### src/rtl/rv_fetch_pkg.sv
// Shared fetch-stage types and constants: the queue entry layout and the NOP word.
package rv_fetch_pkg;
  localparam int          CORE_WIDTH  = 2;
  localparam int          INSTR_BYTES = 4;
  localparam int          BLK_W       = CORE_WIDTH * 32;
  localparam logic [31:0] NOP_INSTR   = 32'h00000013;

  // One fetched block tagged with the PC of slot 0.
  typedef struct packed {
    logic [31:0]      pc;
    logic [BLK_W-1:0] blk;
  } fetch_entry_t;
endpackage

### src/rtl/fetch_unit_if.sv
// Fetch-stage bus: instruction memory address/data, redirect input and decode handshake.
// master = fetch_unit side, slave = memory/decode/branch environment side.
interface fetch_unit_if #(
  parameter int CORE_WIDTH = rv_fetch_pkg::CORE_WIDTH
) ();
  logic [31:0]              pc_addr;
  logic [CORE_WIDTH*32-1:0] instruction_blk;
  logic                     redirect_valid;
  logic [31:0]              redirect_pc;
  logic                     out_valid;
  logic                     out_ready;
  logic [CORE_WIDTH*32-1:0] out_blk;
  logic [31:0]              out_pc;

  modport master (
    output pc_addr, out_valid, out_blk, out_pc,
    input  instruction_blk, redirect_valid, redirect_pc, out_ready
  );

  modport slave (
    input  pc_addr, out_valid, out_blk, out_pc,
    output instruction_blk, redirect_valid, redirect_pc, out_ready
  );
endinterface

### src/rtl/fetch_queue.sv
// Circular FIFO of fetch entries. Occupancy is an explicit count so full and
// empty stay distinct; flush clears pointers and count in one cycle.
module fetch_queue
  import rv_fetch_pkg::*;
#(
  parameter int DEPTH = 4,
  localparam int PW   = $clog2(DEPTH),
  localparam int CW   = PW + 1
) (
  input  logic         clk,
  input  logic         rst,
  input  logic         flush,
  input  logic         enq,
  input  logic         deq,
  input  fetch_entry_t enq_data,
  output fetch_entry_t head,
  output logic [CW-1:0] count
);
  localparam logic [PW-1:0] PTR_ONE = PW'(1);
  localparam logic [CW-1:0] CNT_ONE = CW'(1);

  fetch_entry_t  mem_q [DEPTH];
  logic [PW-1:0] wr_ptr;
  logic [PW-1:0] rd_ptr;

  // Entry storage: written on enqueue, no reset needed since head is gated by count.
  always_ff @(posedge clk) begin
    if (enq && !flush && !rst) mem_q[wr_ptr] <= enq_data;
  end

  // Pointer and occupancy bookkeeping; flush wins over enq/deq.
  always_ff @(posedge clk) begin
    if (rst || flush) begin
      wr_ptr <= '0;
      rd_ptr <= '0;
      count  <= '0;
    end else begin
      if (enq) wr_ptr <= wr_ptr + PTR_ONE;
      if (deq) rd_ptr <= rd_ptr + PTR_ONE;
      case ({enq, deq})
        2'b10:   count <= count + CNT_ONE;
        2'b01:   count <= count - CNT_ONE;
        default: count <= count;
      endcase
    end
  end

  // Oldest entry, forced to zero when the queue is empty.
  always_comb begin
    head = '0;
    if (count != '0) head = mem_q[rd_ptr];
  end
endmodule

### src/rtl/fetch_unit.sv
// Front-end fetch stage: owns the PC, captures instruction blocks from a
// combinational instruction memory into a fetch queue, and hands them to
// decode over valid/ready. Redirects flush the queue and reload the PC.
// Optional build macro FETCH_PERF_EN adds saturating enqueue/stall counters.
module fetch_unit
  import rv_fetch_pkg::*;
#(
  parameter int          CORE_WIDTH    = rv_fetch_pkg::CORE_WIDTH,
  parameter int          FETCH_Q_DEPTH = 4,
  parameter logic [31:0] RESET_PC      = 32'h00000000
) (
  input  logic              clk,
  input  logic              rst,
  fetch_unit_if.master      bus
`ifdef FETCH_PERF_EN
  ,
  output logic [31:0]       perf_fetch_cnt,
  output logic [31:0]       perf_stall_cnt
`endif
);
  localparam int          CW      = $clog2(FETCH_Q_DEPTH) + 1;
  localparam logic [CW-1:0] Q_FULL = CW'(FETCH_Q_DEPTH);
  localparam logic [31:0] PC_STEP = 32'(CORE_WIDTH * INSTR_BYTES);

  logic [31:0]   pc;
  logic          enq;
  logic          deq;
  logic [CW-1:0] count;
  fetch_entry_t  enq_data;
  fetch_entry_t  head;
  logic [1:0]    unused_rpc_lo;

  assign unused_rpc_lo = bus.redirect_pc[1:0];

  // Handshake arbitration: redirect suppresses both accept and fetch; a full
  // queue still fetches when decode drains an entry the same cycle.
  assign bus.out_valid = (count != '0) && !bus.redirect_valid;
  assign deq           = bus.out_valid && bus.out_ready;
  assign enq           = !bus.redirect_valid && ((count < Q_FULL) || deq);

  assign bus.pc_addr = pc;
  assign enq_data    = {pc, bus.instruction_blk};
  assign bus.out_blk = head.blk;
  assign bus.out_pc  = head.pc;

  // PC register: reset, then redirect (word-aligned), then sequential advance.
  always_ff @(posedge clk) begin
    if (rst)                     pc <= {RESET_PC[31:2], 2'b00};
    else if (bus.redirect_valid) pc <= {bus.redirect_pc[31:2], 2'b00};
    else if (enq)                pc <= pc + PC_STEP;
  end

  fetch_queue #(
    .DEPTH (FETCH_Q_DEPTH)
  ) u_queue (
    .clk      (clk),
    .rst      (rst),
    .flush    (bus.redirect_valid),
    .enq      (enq),
    .deq      (deq),
    .enq_data (enq_data),
    .head     (head),
    .count    (count)
  );

`ifdef FETCH_PERF_EN
  // Saturating perf counters; only reset clears them, redirects do not.
  always_ff @(posedge clk) begin
    if (rst) begin
      perf_fetch_cnt <= '0;
      perf_stall_cnt <= '0;
    end else begin
      if (enq && (perf_fetch_cnt != '1))
        perf_fetch_cnt <= perf_fetch_cnt + 32'd1;
      if (!bus.redirect_valid && !enq && (perf_stall_cnt != '1))
        perf_stall_cnt <= perf_stall_cnt + 32'd1;
    end
  end
`endif
endmodule
### src/flat_wrapper.sv
// flat-port wrapper written by rule: the top's interface ports become plain ports
module fetch_unit_flat import rv_fetch_pkg::*;
#(
  parameter int          CORE_WIDTH    = rv_fetch_pkg::CORE_WIDTH,
  parameter int          FETCH_Q_DEPTH = 4,
  parameter logic [31:0] RESET_PC      = 32'h00000000
)
  (clk, rst, bus_pc_addr, bus_out_valid, bus_out_blk, bus_out_pc, bus_instruction_blk, bus_redirect_valid, bus_redirect_pc, bus_out_ready);
  fetch_unit_if #(.CORE_WIDTH(CORE_WIDTH)) bus_i ();
  input  logic clk;
  input  logic rst;
  output wire logic [$bits(bus_i.pc_addr)-1:0] bus_pc_addr;
  output wire logic [$bits(bus_i.out_valid)-1:0] bus_out_valid;
  output wire logic [$bits(bus_i.out_blk)-1:0] bus_out_blk;
  output wire logic [$bits(bus_i.out_pc)-1:0] bus_out_pc;
  input wire logic [$bits(bus_i.instruction_blk)-1:0] bus_instruction_blk;
  input wire logic [$bits(bus_i.redirect_valid)-1:0] bus_redirect_valid;
  input wire logic [$bits(bus_i.redirect_pc)-1:0] bus_redirect_pc;
  input wire logic [$bits(bus_i.out_ready)-1:0] bus_out_ready;
  assign bus_pc_addr = bus_i.pc_addr;
  assign bus_out_valid = bus_i.out_valid;
  assign bus_out_blk = bus_i.out_blk;
  assign bus_out_pc = bus_i.out_pc;
  assign bus_i.instruction_blk = bus_instruction_blk;
  assign bus_i.redirect_valid = bus_redirect_valid;
  assign bus_i.redirect_pc = bus_redirect_pc;
  assign bus_i.out_ready = bus_out_ready;
  fetch_unit #(.CORE_WIDTH(CORE_WIDTH), .FETCH_Q_DEPTH(FETCH_Q_DEPTH), .RESET_PC(RESET_PC)) u_core (.clk(clk), .rst(rst), .bus(bus_i));
endmodule
### config.mk
export PLATFORM = asap7
export DESIGN_NAME = fetch_unit_flat
export DESIGN_NICKNAME = d
export VERILOG_FILES = /design/src/rtl/rv_fetch_pkg.sv /design/src/rtl/fetch_unit_if.sv /design/src/rtl/fetch_queue.sv /design/src/rtl/fetch_unit.sv /design/src/flat_wrapper.sv
export SDC_FILE = /design/constraint.sdc
export NUM_CORES = 1
export LEC_CHECK = 0
export ABC_AREA = 1
export BUFFER_PORTS_ARGS = -buffer_cell BUFx2_ASAP7_75t_R
export CAP_MARGIN = 20
export CORE_MARGIN = 1
export CORE_UTILIZATION = 55
export CORNER = WC
export DETAILED_ROUTE_END_ITERATION = 10
export PLACE_DENSITY = 0.82
export SLEW_MARGIN = 20
export SYNTH_ARGS = -nofsm -noshare
export SYNTH_HDL_FRONTEND = slang
export SYNTH_SLANG_ARGS = --single-unit
### constraint.sdc
# times in ps, capacitances in fF
create_clock -name clk -period 630 [get_ports clk]
set_clock_uncertainty 10 [all_clocks]
set_input_delay 126 -clock clk [delete_from_list [all_inputs] [get_ports clk]]
set_output_delay 126 -clock clk [all_outputs]
set_load 5 [all_outputs]
---- Word-level counts from Yosys, hierarchy flattened ----
Memory sizes are Yosys's and may differ from the RTL's. A register that Yosys moved wholly into a read port is not among the register bits.
Index checks and enable logic that the tools add are counted.
storage, ports and cells
  register bits after elaboration ......... 39
  bits in writable memories ............... 384
  input bits .............................. 100
  logic and storage cells ................. 35
  memories ................................ 1
memory list
  memory                words  bits a word  rd ports  clocked after memory_dff  write ports  line               source
  u_core.u_queue.mem_q  4      96           1         1                         1            fetch_queue.sv:22  fetch_entry_t mem_q [DEPTH];
cells by class
  $add $sub $neg .......................... 5
  magnitude comparators ................... 1
  eq/ne operators ......................... 2
  multiplexer cells ....................... 8
  reductions and logical operators ........ 13
operators by type and width
  kind                     number
  $mux W96                 1
  $mux W32                 2
  $add A32 B4 Y32 const B  1
  $pmux W3 S2              1
  $logic_and A1 B1 Y1      5
  $add A2 B1 Y2 const B    2
  $mux W2                  2
  $reduce_bool A2 Y1       2
  $add A3 B1 Y3 const B    1
  $lt A3 B3 Y1 const B     1
  $reduce_bool A3 Y1       1
  $sub A3 B1 Y3 const B    1
  $eq A2 B1 Y1 const B     1
  $eq A2 B2 Y1 const B     1
  $logic_not A1 Y1         2
  $logic_or A1 B1 Y1       2
  $mux W1                  2
  $reduce_or A2 Y1         1

---- Longest topological paths before layout ----
Gate-level depths: netlist (run 1).
  depth in word-level cells ............... 9
  depth in mapped cells ................... 11

---- Cells and area by module ----
Synthesis (run 1) repeated with hierarchy kept, for this count alone.
second synthesis, totals
  cell total of the unflattened synthesis .. 2671
  area, all modules ....................... 331.680 um2
by module, submodules not included
  module       instances  cells an instance  area an instance (um2)  sequential area each (um2)
  fetch_queue  1          2376               296.849                 114.599
  fetch_unit   1          295                34.832                  8.748

---- Worst setup path after synthesis (run 1) ----
Ideal clock, no wire load.
  path type ............................... input -> register
  start ................................... in rst
  end ..................................... mem u_core.u_queue.mem_q[1][86] (netlist bit)
  setup time .............................. 29.4 ps
  arrival time ............................ 464.5 ps
  data required time ...................... 590.6 ps
  path slack .............................. 126.0 ps
  cell stages on the path ................. 11
  path buffers ............................ 4
  cell sequence ........................... BUFx3 NOR2x2 INVx3 NOR2x2 INVx2 OR3x1 BUFx3 BUFx12f BUFx12f NAND2x1 OA21x2
between the ends
  longest elaborated chain between the ends .. 4
RTL lines
  what                           line                source
  start, declared                flat_wrapper.sv:11  input logic rst;
  $logic_not A1 Y1               fetch_queue.sv:28   if (enq && !flush && !rst) mem_q[wr_ptr] <= enq_data;
  $logic_and A1 B1 Y1            fetch_queue.sv:28
  $mux W1                        fetch_queue.sv:28
  $mux W1 (not written as such)  fetch_queue.sv:28
  end, declared                  fetch_queue.sv:22
Every way passes these cells.

---- Worst setup path after layout (run 1) ----
  start ................................... reg u_core.u_queue.count[1]
  end ..................................... out bus_out_blk[34]
between the ends
  longest elaborated chain between the ends .. 2
RTL lines
  what                    line                source
  start, declared         fetch_queue.sv:17   output logic [CW-1:0] count
  start signal, assigned  fetch_queue.sv:41   2'b10: count <= count + CNT_ONE;
  start signal, assigned  fetch_queue.sv:42   2'b01: count <= count - CNT_ONE;
  start signal, assigned  fetch_queue.sv:43   default: count <= count;
  $reduce_bool A3 Y1      fetch_queue.sv:51   if (count != '0) head = mem_q[rd_ptr];
  $mux W96                fetch_queue.sv:51
  end, declared           flat_wrapper.sv:14  output wire logic [$bits(bus_i.out_blk)-1:0] bus_out_blk;
Every way passes these cells.

==> results of run 1 <==
## cell usage after synthesis, types with 9 or more instances
| library cell | count | area [µm²] |
|---|---|---|
| AO21x1 | 584 | 51.09 |
| DFFHQNx1 | 415 | 121.0 |
| NAND2x1 | 244 | 21.35 |
| NOR2x1 | 227 | 19.86 |
| OA21x2 | 206 | 21.02 |
| AOI21x1 | 113 | 13.18 |
| BUFx2 | 113 | 8.238 |
| INVx1 | 45 | 1.968 |
| BUFx3 | 29 | 2.537 |
| OAI21x1 | 21 | 2.449 |
| AND2x2 | 20 | 1.750 |
| BUFx6f | 12 | 1.750 |
| AND3x1 | 10 | 0.8748 |
| AOI22x1 | 9 | 1.312 |
| BUFx4f | 9 | 1.050 |
## power groups by stage
stage	Combinational, mW	Clock, mW	Sequential [mW]
floorplan	0.256	0	0.852
global placement	0.289	0	0.857
detailed placement	0.293	0	0.859
CTS	0.298	0.457	0.840
global route	0.313	0.475	0.845
finish	0.299	0.455	0.840
## logic make-up after synthesis
group	after synthesis	synth area share
xor+xnor	4	0.002324
other cells	1	0.0001584
buf+inv	218	0.06437
simple gates	522	0.1685
compound gates	939	0.3263
flops	415	0.4383
## layer usage
metal  GRT usage  share of wire  up-vias
M1             -              -     7382
M2        0.2714           0.37    10299
M3        0.2323           0.49     1162
M4       0.02160           0.11      167
M5       0.02091          0.028        0
M6             0              0        0
M7             0              0        -
## worst min-delay path by stage
stage / from / end / slack [ps]
after global placement: u_core.u_queue.mem_q[3][5]$_DFFE_PP_ / u_core.u_queue.mem_q[3][5]$_DFFE_PP_ / 86
after detailed placement: u_core.u_queue.mem_q[3][34]$_DFFE_PP_ / u_core.u_queue.mem_q[3][34]$_DFFE_PP_ / 86
after CTS: bus_redirect_pc[17] / u_core.bus.pc_addr[17]$_SDFFE_PP0P_ / 8
after floorplan: u_core.u_queue.count[1]$_SDFFE_PP0P_ / u_core.u_queue.count[1]$_SDFFE_PP0P_ / 83
after global routing: bus_redirect_pc[15] / u_core.bus.pc_addr[15]$_SDFFE_PP0P_ / 7
final: bus_redirect_pc[15] / u_core.bus.pc_addr[15]$_SDFFE_PP0P_ / 12
## area by class of cell
type	instances	area (µm²)	area share
inverter	47	2.537	0.008357
clock inverter	4	0.3208	0.001057
multi-input combinational	1465	137.3	0.4521
timing repair inverter	2	0.2041	0.0006724
sequential	415	121.1	0.3988
tap	164	4.782	0.01575
clock buffer	37	9.506	0.03131
tie	4	0.1750	0.0005763
timing repair buffer	296	27.73	0.09135
## worst register-to-register path, stage by stage, from the launching register on
cell and delay (ps):
DFFHQNx1 102, NOR2x1 45, NAND2x1 60, NOR2x2 62, NAND2x1 79, NOR2x1 54, NAND2x1 36, NAND2x1 21
OAI21x1 19
## state kept, by name, indices dropped and copies added, names as in the netlist, named ones only
name	flops
u_core.u_queue.mem_q	376
u_core.u_queue.count	3
u_core.bus.pc_addr	30
u_core.u_queue.rd_ptr	2
u_core.u_queue.wr_ptr	2
## stage by stage
step,cell area [µm²],std cells,power (mW)
2_1_floorplan,276.2,2102,1.108
3_3_place_gp,288.2,2380,1.145
3_5_place_dp,288.2,2380,1.151
4_1_cts,301.5,2426,1.594
5_1_grt,303.6,2434,1.633
6_report,303.6,2434,1.593
## what timing repair did
| action | 4_1_cts | 5_1_grt |
|---|---|---|
| gates cloned | 3 | 8 |
| pin swaps | 4 | 9 |
| setup endpoints to repair | 95 | 95 |
| gates resized for setup | 117 | 42 |
| setup buffers | 2 | 0 |
==> impl_metrics.yaml, run 1 <==
floorplanning:
  die_w_um: 24.40
  placementRows: 82
  ios: 229
  die_area_um2: 595.6
  start_util: 0.5578
  coreArea_um2: 495.0
  die_h_um: 24.40
power:
  seqPwrFrac: 0.527
  power_frac_comb: 0.187
  sw_frac_of_total: 0.2497
  pwr-share-clk: 0.286
  p_int_mw: 1.192
  peakVddDrop_uv: 2973
  cellLeakagePower_nw: 4024
  power_switching_mw: 0.3978
  p_per_area_nw_per_um2: 5249
timing:
  finalCritPeriodShare: 1.022
  finalHoldViolCount: 0
  setup-violations-final: 11
  hold_ws_ps: 12.37
  maxSlewViolCount: 0
  rsz0062_at_grt: "yes"
  worstMarginPinSlew_ps: 206.6
  min_period_ps: 644.0
  tns_ps: -55.32
  slew_headroom: 0.3543
  setup_slack_ps: -14.05
  fmax_ghz: 1.553
synth:
  ys_warn_count: 1
  synth.avg_cell_area_um2: 0.1315
  syn_inst: 2099
  synth_area_um2: 276.1
  synth_top_flop_cell: "DFFHQNx1"
  ys_types: 30
  synthArstFlopShare: 0
  yosysSeqAreaShare: 0.4383
  ys_seq_elements: 415
critical_path:
  crit_buf_inv: 2
  r2r-start: "u_core.bus.pc_addr[4]$_SDFFE_PP0P_"
  critPathArrivalTime_ps: 508
  cp-startpoint: "u_core.u_queue.count[1]$_SDFFE_PP0P_"
  worst-path-stages: 4
  slowest_stage: "DFFHQNx1"
  r2r_end: "u_core.bus.pc_addr[23]$_SDFFE_PP0P_"
  critPathCapture: "bus_out_blk[34]"
  critPathKind: "reg -> out"
  path_max_fanout: 53
  cp-start-kind: "flop"
  reg2regPathDepth: 8
  regToRegSetupSlack_ps: 113
  cpLargestDelayFamily: "buffers and inverters"
  max_stage_delay_ps: 104
  required_ps: 494
  crit_chain: "AND3x1, BUFx10, AOI21x1, BUFx2"
  cp-end-kind: "output port"
final_layout:
  final_common_cell: "AO21x1"
  diodes: 0
  fin_util: 0.6134
  fillers: 2367
  layout-drive-gt1-share: 0.2559
  final_cell_mix: "AO21x1 (584), DFFHQNx1 (413), NAND2x1 (244), NOR2x1 (227), OA21x2 (206)"
  fin_nets: 2354
  syn2layout_area_growth_pct: 9.960
detailed_routing:
  wl_per_cell_um: 2.352
  antenna_left: 0
  routed_via_density: 7.810
  m3RoutedLength_um: 2787
  drt_wl_total_um: 5725
  m2_length_um: 2144
  dr_wl_m4_um: 630
  firstDrtPassIters: 3
  via_count: 19010
  drc: 0
  drt_iter0_drc: 385
status:
  failed_checks: "negative setup slack"
  status: "finished with violations"
placement:
  port_buffers: 222
  place.gp.congestion: 0.5563
  pre_cts_ws_ps: 41.64
  detailed_place_hpwl_um: 3684
clock_network:
  clock_latency_ps: 135
  clkTransAtPathRegs_ps: 25
  cts_tree: "built"
  cts_sinks: 415
  ctsHoldBuffers: 0
  cts_buffers: 23
  htreeDepth: 1
  cts_root_buf: "BUFx8"
  clockBufferDepth: 3
run:
  drv_cap: 0
global_routing:
  grt_pass1_vias: 17621
  grt_overflow: 0
  gr-usage-all-layers: 0.1124
  grt_pass1_wl_um: 8870
  grt_max_degree: 54
min_path:
  holdPathStages: 3
  min_path_type: "in -> reg"
No activity file was read; power rests on OpenSTA's default activity.
==> inputs of run 2 (changes only) <==
--- a/config.mk
+++ b/config.mk
@@ -8,11 +8,11 @@
 export ABC_AREA = 1
 export BUFFER_PORTS_ARGS = -buffer_cell BUFx2_ASAP7_75t_R
 export CAP_MARGIN = 20
-export CORE_MARGIN = 1
-export CORE_UTILIZATION = 55
+export CORE_UTILIZATION = 54
 export CORNER = WC
+export CTS_CLUSTER_SIZE = 10
 export DETAILED_ROUTE_END_ITERATION = 10
-export PLACE_DENSITY = 0.82
+export PLACE_DENSITY = 0.84
 export SLEW_MARGIN = 20
 export SYNTH_ARGS = -nofsm -noshare
 export SYNTH_HDL_FRONTEND = slang
==> constraint.sdc (replaced) <==
# times in ps, capacitances in fF
create_clock -name clk -period 580 [get_ports clk]
set_clock_uncertainty 10 [all_clocks]
set_input_delay 116 -clock clk [delete_from_list [all_inputs] [get_ports clk]]
set_output_delay 116 -clock clk [all_outputs]
set_load 5 [all_outputs]
==> impl_metrics.yaml, run 2 (synthesized netlist as in run 1, its figures left out) <==
floorplanning:
  die_area_um2: 605.7
  coreArea_um2: 505.8
  die_h_um: 24.61
  placementRows: 83
  ios: 229
  die_w_um: 24.61
  start_util: 0.5458
final_layout:
  final_cell_mix: "AO21x1 (584), DFFHQNx1 (413), NAND2x1 (244), NOR2x1 (227), OA21x2 (206)"
  final_common_cell: "AO21x1"
  fin_nets: 2435
  fillers: 2303
  largest_reg_flops: 376
  regMostFlops: "u_core.u_queue.mem_q"
  layout-drive-gt1-share: 0.2794
  syn2layout_area_growth_pct: 15.09
  diodes: 0
  fin_area_um2: 317.8
power:
  sw_frac_of_total: 0.2395
  power_frac_comb: 0.168
  peakVddDrop_uv: 3388
  seqPwrFrac: 0.469
  cellLeakagePower_nw: 4416
  p_int_mw: 1.485
  power_switching_mw: 0.4689
  p_per_area_nw_per_um2: 6162
  pwr-share-clk: 0.363
status:
  failed_checks: "negative setup slack"
  status: "finished with violations"
placement:
  detailed_place_hpwl_um: 3734
  port_buffers: 222
  place.gp.congestion: 0.5417
  place_area_um2: 290.1
detailed_routing:
  via_count: 19696
  drt_wl_total_um: 6208
  firstDrtPassIters: 5
  drc: 0
  m2_length_um: 2242
  m3RoutedLength_um: 3034
  routed_via_density: 7.847
  drt_iter0_drc: 451
  routed.top_layer: "M5"
  dr_wl_m4_um: 765
  wl_per_cell_um: 2.473
  antenna_left: 0
critical_path:
  path_max_fanout: 8
  cp-start-kind: "flop"
  required_ps: 454
  r2r-start: "u_core.bus.pc_addr[4]$_SDFFE_PP0P_"
  critPathKind: "reg -> out"
  cp-end-kind: "output port"
  r2r_end: "u_core.bus.pc_addr[23]$_SDFFE_PP0P_"
  reg2regPathDepth: 8
  critPathArrivalTime_ps: 510
  regToRegSetupSlack_ps: 73
min_path:
  hp-start: "bus_instruction_blk[7]"
  min_path_type: "in -> reg"
  whs_endpoint: "u_core.u_queue.mem_q[0][7]$_DFFE_PP_"
  holdPathStages: 2
timing:
  rsz0062_at_grt: "yes"
  tns_ps: -4520
  finalHoldViolCount: 0
  fmax_ghz: 1.572
  worstMarginPinSlew_ps: 200.3
  slew_headroom: 0.3739
  min_period_ps: 636.2
  maxSlewViolCount: 0
  setup-violations-final: 94
  finalCritPeriodShare: 1.097
  setup_slack_ps: -56.22
global_routing:
  grt_pass1_wl_um: 9566
  gr-usage-all-layers: 0.1201
  grt_pass1_vias: 18242
  grt_max_degree: 48
  grt_overflow: 0
clock_network:
  htreeDepth: 2
  cts_tree: "built"
  clockBufferDepth: 3
  clkTransAtPathRegs_ps: 16
  cts_root_buf: "BUFx8"
  cts_buffers: 47
  clock_latency_ps: 139
  cts_sinks: 415
run:
  drv_cap: 0
## run 2: changes by cell type in the layout (fill, tap and decap cells not counted), moves of 2 or more
cell | before | now
BUFx10 | 12 | 2
BUFx12f | 8 | 21
BUFx16f | 23 | 46
BUFx2 | 156 | 174
BUFx3 | 97 | 112
BUFx4 | 0 | 2
BUFx4f | 8 | 1
BUFx5 | 6 | 2
BUFx6f | 16 | 44
INVx3 | 4 | 1
## run 2: worst max-delay path by stage
| stage | depth (start not counted) | startpoint | end | slack, ps |
|---|---|---|---|---|
| 3_3_place_gp | 6 | flop | bus_out_pc[12] | 42 |
| 5_1_grt | 7 | flop | bus_out_blk[16] | -72 |
| 6_report | 7 | flop | bus_out_pc[22] | -56 |
| 3_5_place_dp | 6 | flop | bus_out_pc[13] | 40 |
| 2_1_floorplan | 11 | rst | u_core.u_queue.mem_q[1][86]$_DFFE_PP_ | 86 |
| 4_1_cts | 7 | flop | bus_out_pc[18] | -57 |
## run 2: layer usage
layer,vias up,track usage
M6,0,0
M4,194,0.03228
M7,-,0
M5,0,0.02374
M2,10642,0.2858
M3,1323,0.2436
M1,7537,-
## run 2: what timing repair did
action / in CTS / in global routing
gates resized for setup: 168 / 41
pin swaps: 17 / 6
hold buffers: 11 / 2
endpoints found under the setup margin: 95 / 95
setup buffers: 15 / 1
gates cloned: 19 / 8
endpoints found under the hold margin: 11 / 2
## run 2: per-stage QoR
stage	total power, mW	utilization	setup WS (ps)	hold slack, ps	std cells
3_3_place_gp	1.245	0.5735	42.17	85.71	2397
6_report	1.958	0.6282	-56.22	8.974	2510
2_1_floorplan	1.203	-	86.04	83.27	2102
3_5_place_dp	1.252	0.5735	40.29	85.53	2397
5_1_grt	2.006	0.6282	-72.47	0.6840	2510
4_1_cts	1.958	0.6237	-56.71	0.6860	2500
## run 2: worst max-delay path, cell delays in order, from the launching register on
cell and delay [ps]:
DFFHQNx3 122, BUFx12f 44, BUFx12f 32, BUFx6f 33, BUFx3 32, AO21x1 34, AOI21x1 24, BUFx3 48
## run 2: area by class of cell
type,instances,area [µm²],area share
inverter,47,2.347,0.007387
tie,4,0.1750,0.0005506
timing repair inverter,2,0.1895,0.0005965
clock buffer,58,16.01,0.05038
multi-input combinational,1465,137.3,0.4320
sequential,415,121.1,0.3810
tap,166,4.841,0.01523
timing repair buffer,353,35.87,0.1129
## run 2: power by group through the flow
stage / Combinational [mW] / Sequential [mW] / Clock [mW]
floorplan: 0.278 / 0.925 / 0
global placement: 0.314 / 0.931 / 0
detailed placement: 0.319 / 0.933 / 0
CTS: 0.328 / 0.918 / 0.713
global route: 0.345 / 0.924 / 0.737
finish: 0.330 / 0.918 / 0.710
==> inputs of run 3 (changes only) <==
--- a/config.mk
+++ b/config.mk
@@ -6,13 +6,13 @@
 export NUM_CORES = 1
 export LEC_CHECK = 0
 export ABC_AREA = 1
-export BUFFER_PORTS_ARGS = -buffer_cell BUFx2_ASAP7_75t_R
 export CAP_MARGIN = 20
-export CORE_UTILIZATION = 54
+export CORE_UTILIZATION = 55
 export CORNER = WC
 export CTS_CLUSTER_SIZE = 10
 export DETAILED_ROUTE_END_ITERATION = 10
-export PLACE_DENSITY = 0.84
+export DONT_BUFFER_PORTS = 1
+export PLACE_DENSITY = 0.81
 export SLEW_MARGIN = 20
 export SYNTH_ARGS = -nofsm -noshare
 export SYNTH_HDL_FRONTEND = slang
==> impl_metrics.yaml, run 3 (synthesized netlist as in run 1, its figures left out) <==
status:
  status: "finished with violations"
  failed_checks: "negative setup slack"
timing:
  setup-violations-final: 94
  slew_headroom: 0.3264
  worstMarginPinSlew_ps: 215.5
  min_period_ps: 599.8
  fmax_ghz: 1.667
  finalHoldViolCount: 0
  hold_ws_ps: 6.794
  maxSlewViolCount: 0
  finalCritPeriodShare: 1.034
  rsz0062_at_grt: "yes"
  setup_slack_ps: -19.82
floorplanning:
  die_area_um2: 595.6
  die_w_um: 24.40
  placementRows: 82
  start_util: 0.5578
  coreArea_um2: 495.0
  die_h_um: 24.40
  ios: 229
power:
  p_per_area_nw_per_um2: 6363
  seqPwrFrac: 0.474
  power_switching_mw: 0.4593
  p_total_mw: 1.938
  pwr-share-clk: 0.365
  power_frac_comb: 0.161
  sw_frac_of_total: 0.2369
  p_int_mw: 1.475
  cellLeakagePower_nw: 4001
  peakVddDrop_uv: 3218
final_layout:
  syn2layout_area_growth_pct: 10.33
  fillers: 2267
  multi_input_area_um2: 137.3
  layout-drive-gt1-share: 0.2337
  final_cell_mix: "AO21x1 (584), DFFHQNx1 (413), NAND2x1 (244), NOR2x1 (227), OA21x2 (206)"
  fin_area_um2: 304.6
  fin_nets: 2294
  seqCellArea_um2: 121.1
  largest_reg_flops: 376
  regMostFlops: "u_core.u_queue.mem_q"
  final_common_cell: "AO21x1"
  diodes: 0
detailed_routing:
  antenna_left: 0
  drt_wl_total_um: 5964
  via_count: 18852
  drt_iter0_drc: 290
  drc: 0
  firstDrtPassIters: 4
  routed_via_density: 7.961
  wl_per_cell_um: 2.519
critical_path:
  required_ps: 454
  critPathArrivalTime_ps: 474
  critPathKind: "reg -> out"
  cp-end-kind: "output port"
  cp-start-kind: "flop"
  path_max_fanout: 29
clock_network:
  clkTransAtPathRegs_ps: 18
  cts_buffers: 47
  clock_latency_ps: 136
  cts_sinks: 415
  htreeDepth: 2
  cts_tree: "built"
  clockBufferDepth: 3
  cts_root_buf: "BUFx8"
placement:
  detailed_place_hpwl_um: 3642
  port_buffers: 0
  place.gp.congestion: 0.5487
  place_area_um2: 273.7
global_routing:
  gr-usage-all-layers: 0.1187
  grt_pass1_wl_um: 9169
  grt_pass1_vias: 17461
  grt_max_degree: 42
  grt_overflow: 0
min_path:
  min_path_type: "in -> reg"
run:
  drv_cap: 0
-- run 3: path summary, 6_finish.rpt --
kind / from / to / slack (ps) / depth (start not counted)
worst max-delay path: flop / bus_out_blk[26] / -20 / 5
worst min-delay path: rst / u_core.bus.pc_addr[10]$_SDFFE_PP0P_ / 7 / 2
worst max register to register: u_core.bus.pc_addr[4]$_SDFFE_PP0P_ / u_core.bus.pc_addr[16]$_SDFFE_PP0P_ / 58 / 8
worst min register to register: u_core.u_queue.mem_q[3][19]$_DFFE_PP_ / u_core.u_queue.mem_q[3][19]$_DFFE_PP_ / 86 / 2
-- run 3: critical path, stage by stage, from the launching register on --
cell	delay (ps)
DFFHQNx3	113
BUFx12f	47
BUFx16f	40
AO21x1	39
AO21x1	35
AOI21x1	51
-- run 3: per-stage QoR --
stage | instances | setup TNS [ps] | utilization | worst slack (ps)
floorplan | 2102 | 0 | - | 86.04
global placement | 2172 | 0 | 0.5530 | 64.98
detailed placement | 2172 | 0 | 0.5530 | 63.75
CTS | 2358 | -1608 | 0.6138 | -20.69
global route | 2368 | -3063 | 0.6154 | -37.26
finish | 2368 | -1339 | 0.6154 | -19.82
-- run 3: final cells by class --
cell class                      count  share of cell area
Clock buffer                       59             0.05279
Inverter                           47            0.007945
Multi-Input combinational cell   1465              0.4506
Sequential cell                   415              0.3975
Tap cell                          164             0.01570
Tie cell                            4           0.0005744
Timing Repair Buffer              210             0.07366
Timing Repair inverter              4            0.001292
-- run 3: timing repair --
item,4_1_cts,5_1_grt
cloned,11,3
setup buffers,6,3
pin swaps,77,24
hold buffers,110,4
endpoints found under the setup margin,94,94
resized for setup,81,3
endpoints found under the hold margin,284,6
-- run 3: routing by layer --
layer  up-vias  GRT usage  wire, µm  part of all wire
M1        7256          -         -                 -
M2       10054     0.2794      2133              0.36
M3        1340     0.2406      2843              0.48
M4         202    0.03526       819              0.14
M5           0    0.02351       166             0.028
M6           0          0         0                 0
M7           -          0         0                 0
-- run 3: power by group through the flow --
stage                     Sequential [mW]  Combinational, mW  Clock, mW
after global placement              0.930              0.288          0
after detailed placement            0.933              0.292          0
after floorplan                     0.925              0.278          0
final                               0.918              0.313      0.708
after global routing                0.924              0.328      0.737
after CTS                           0.918              0.312      0.711
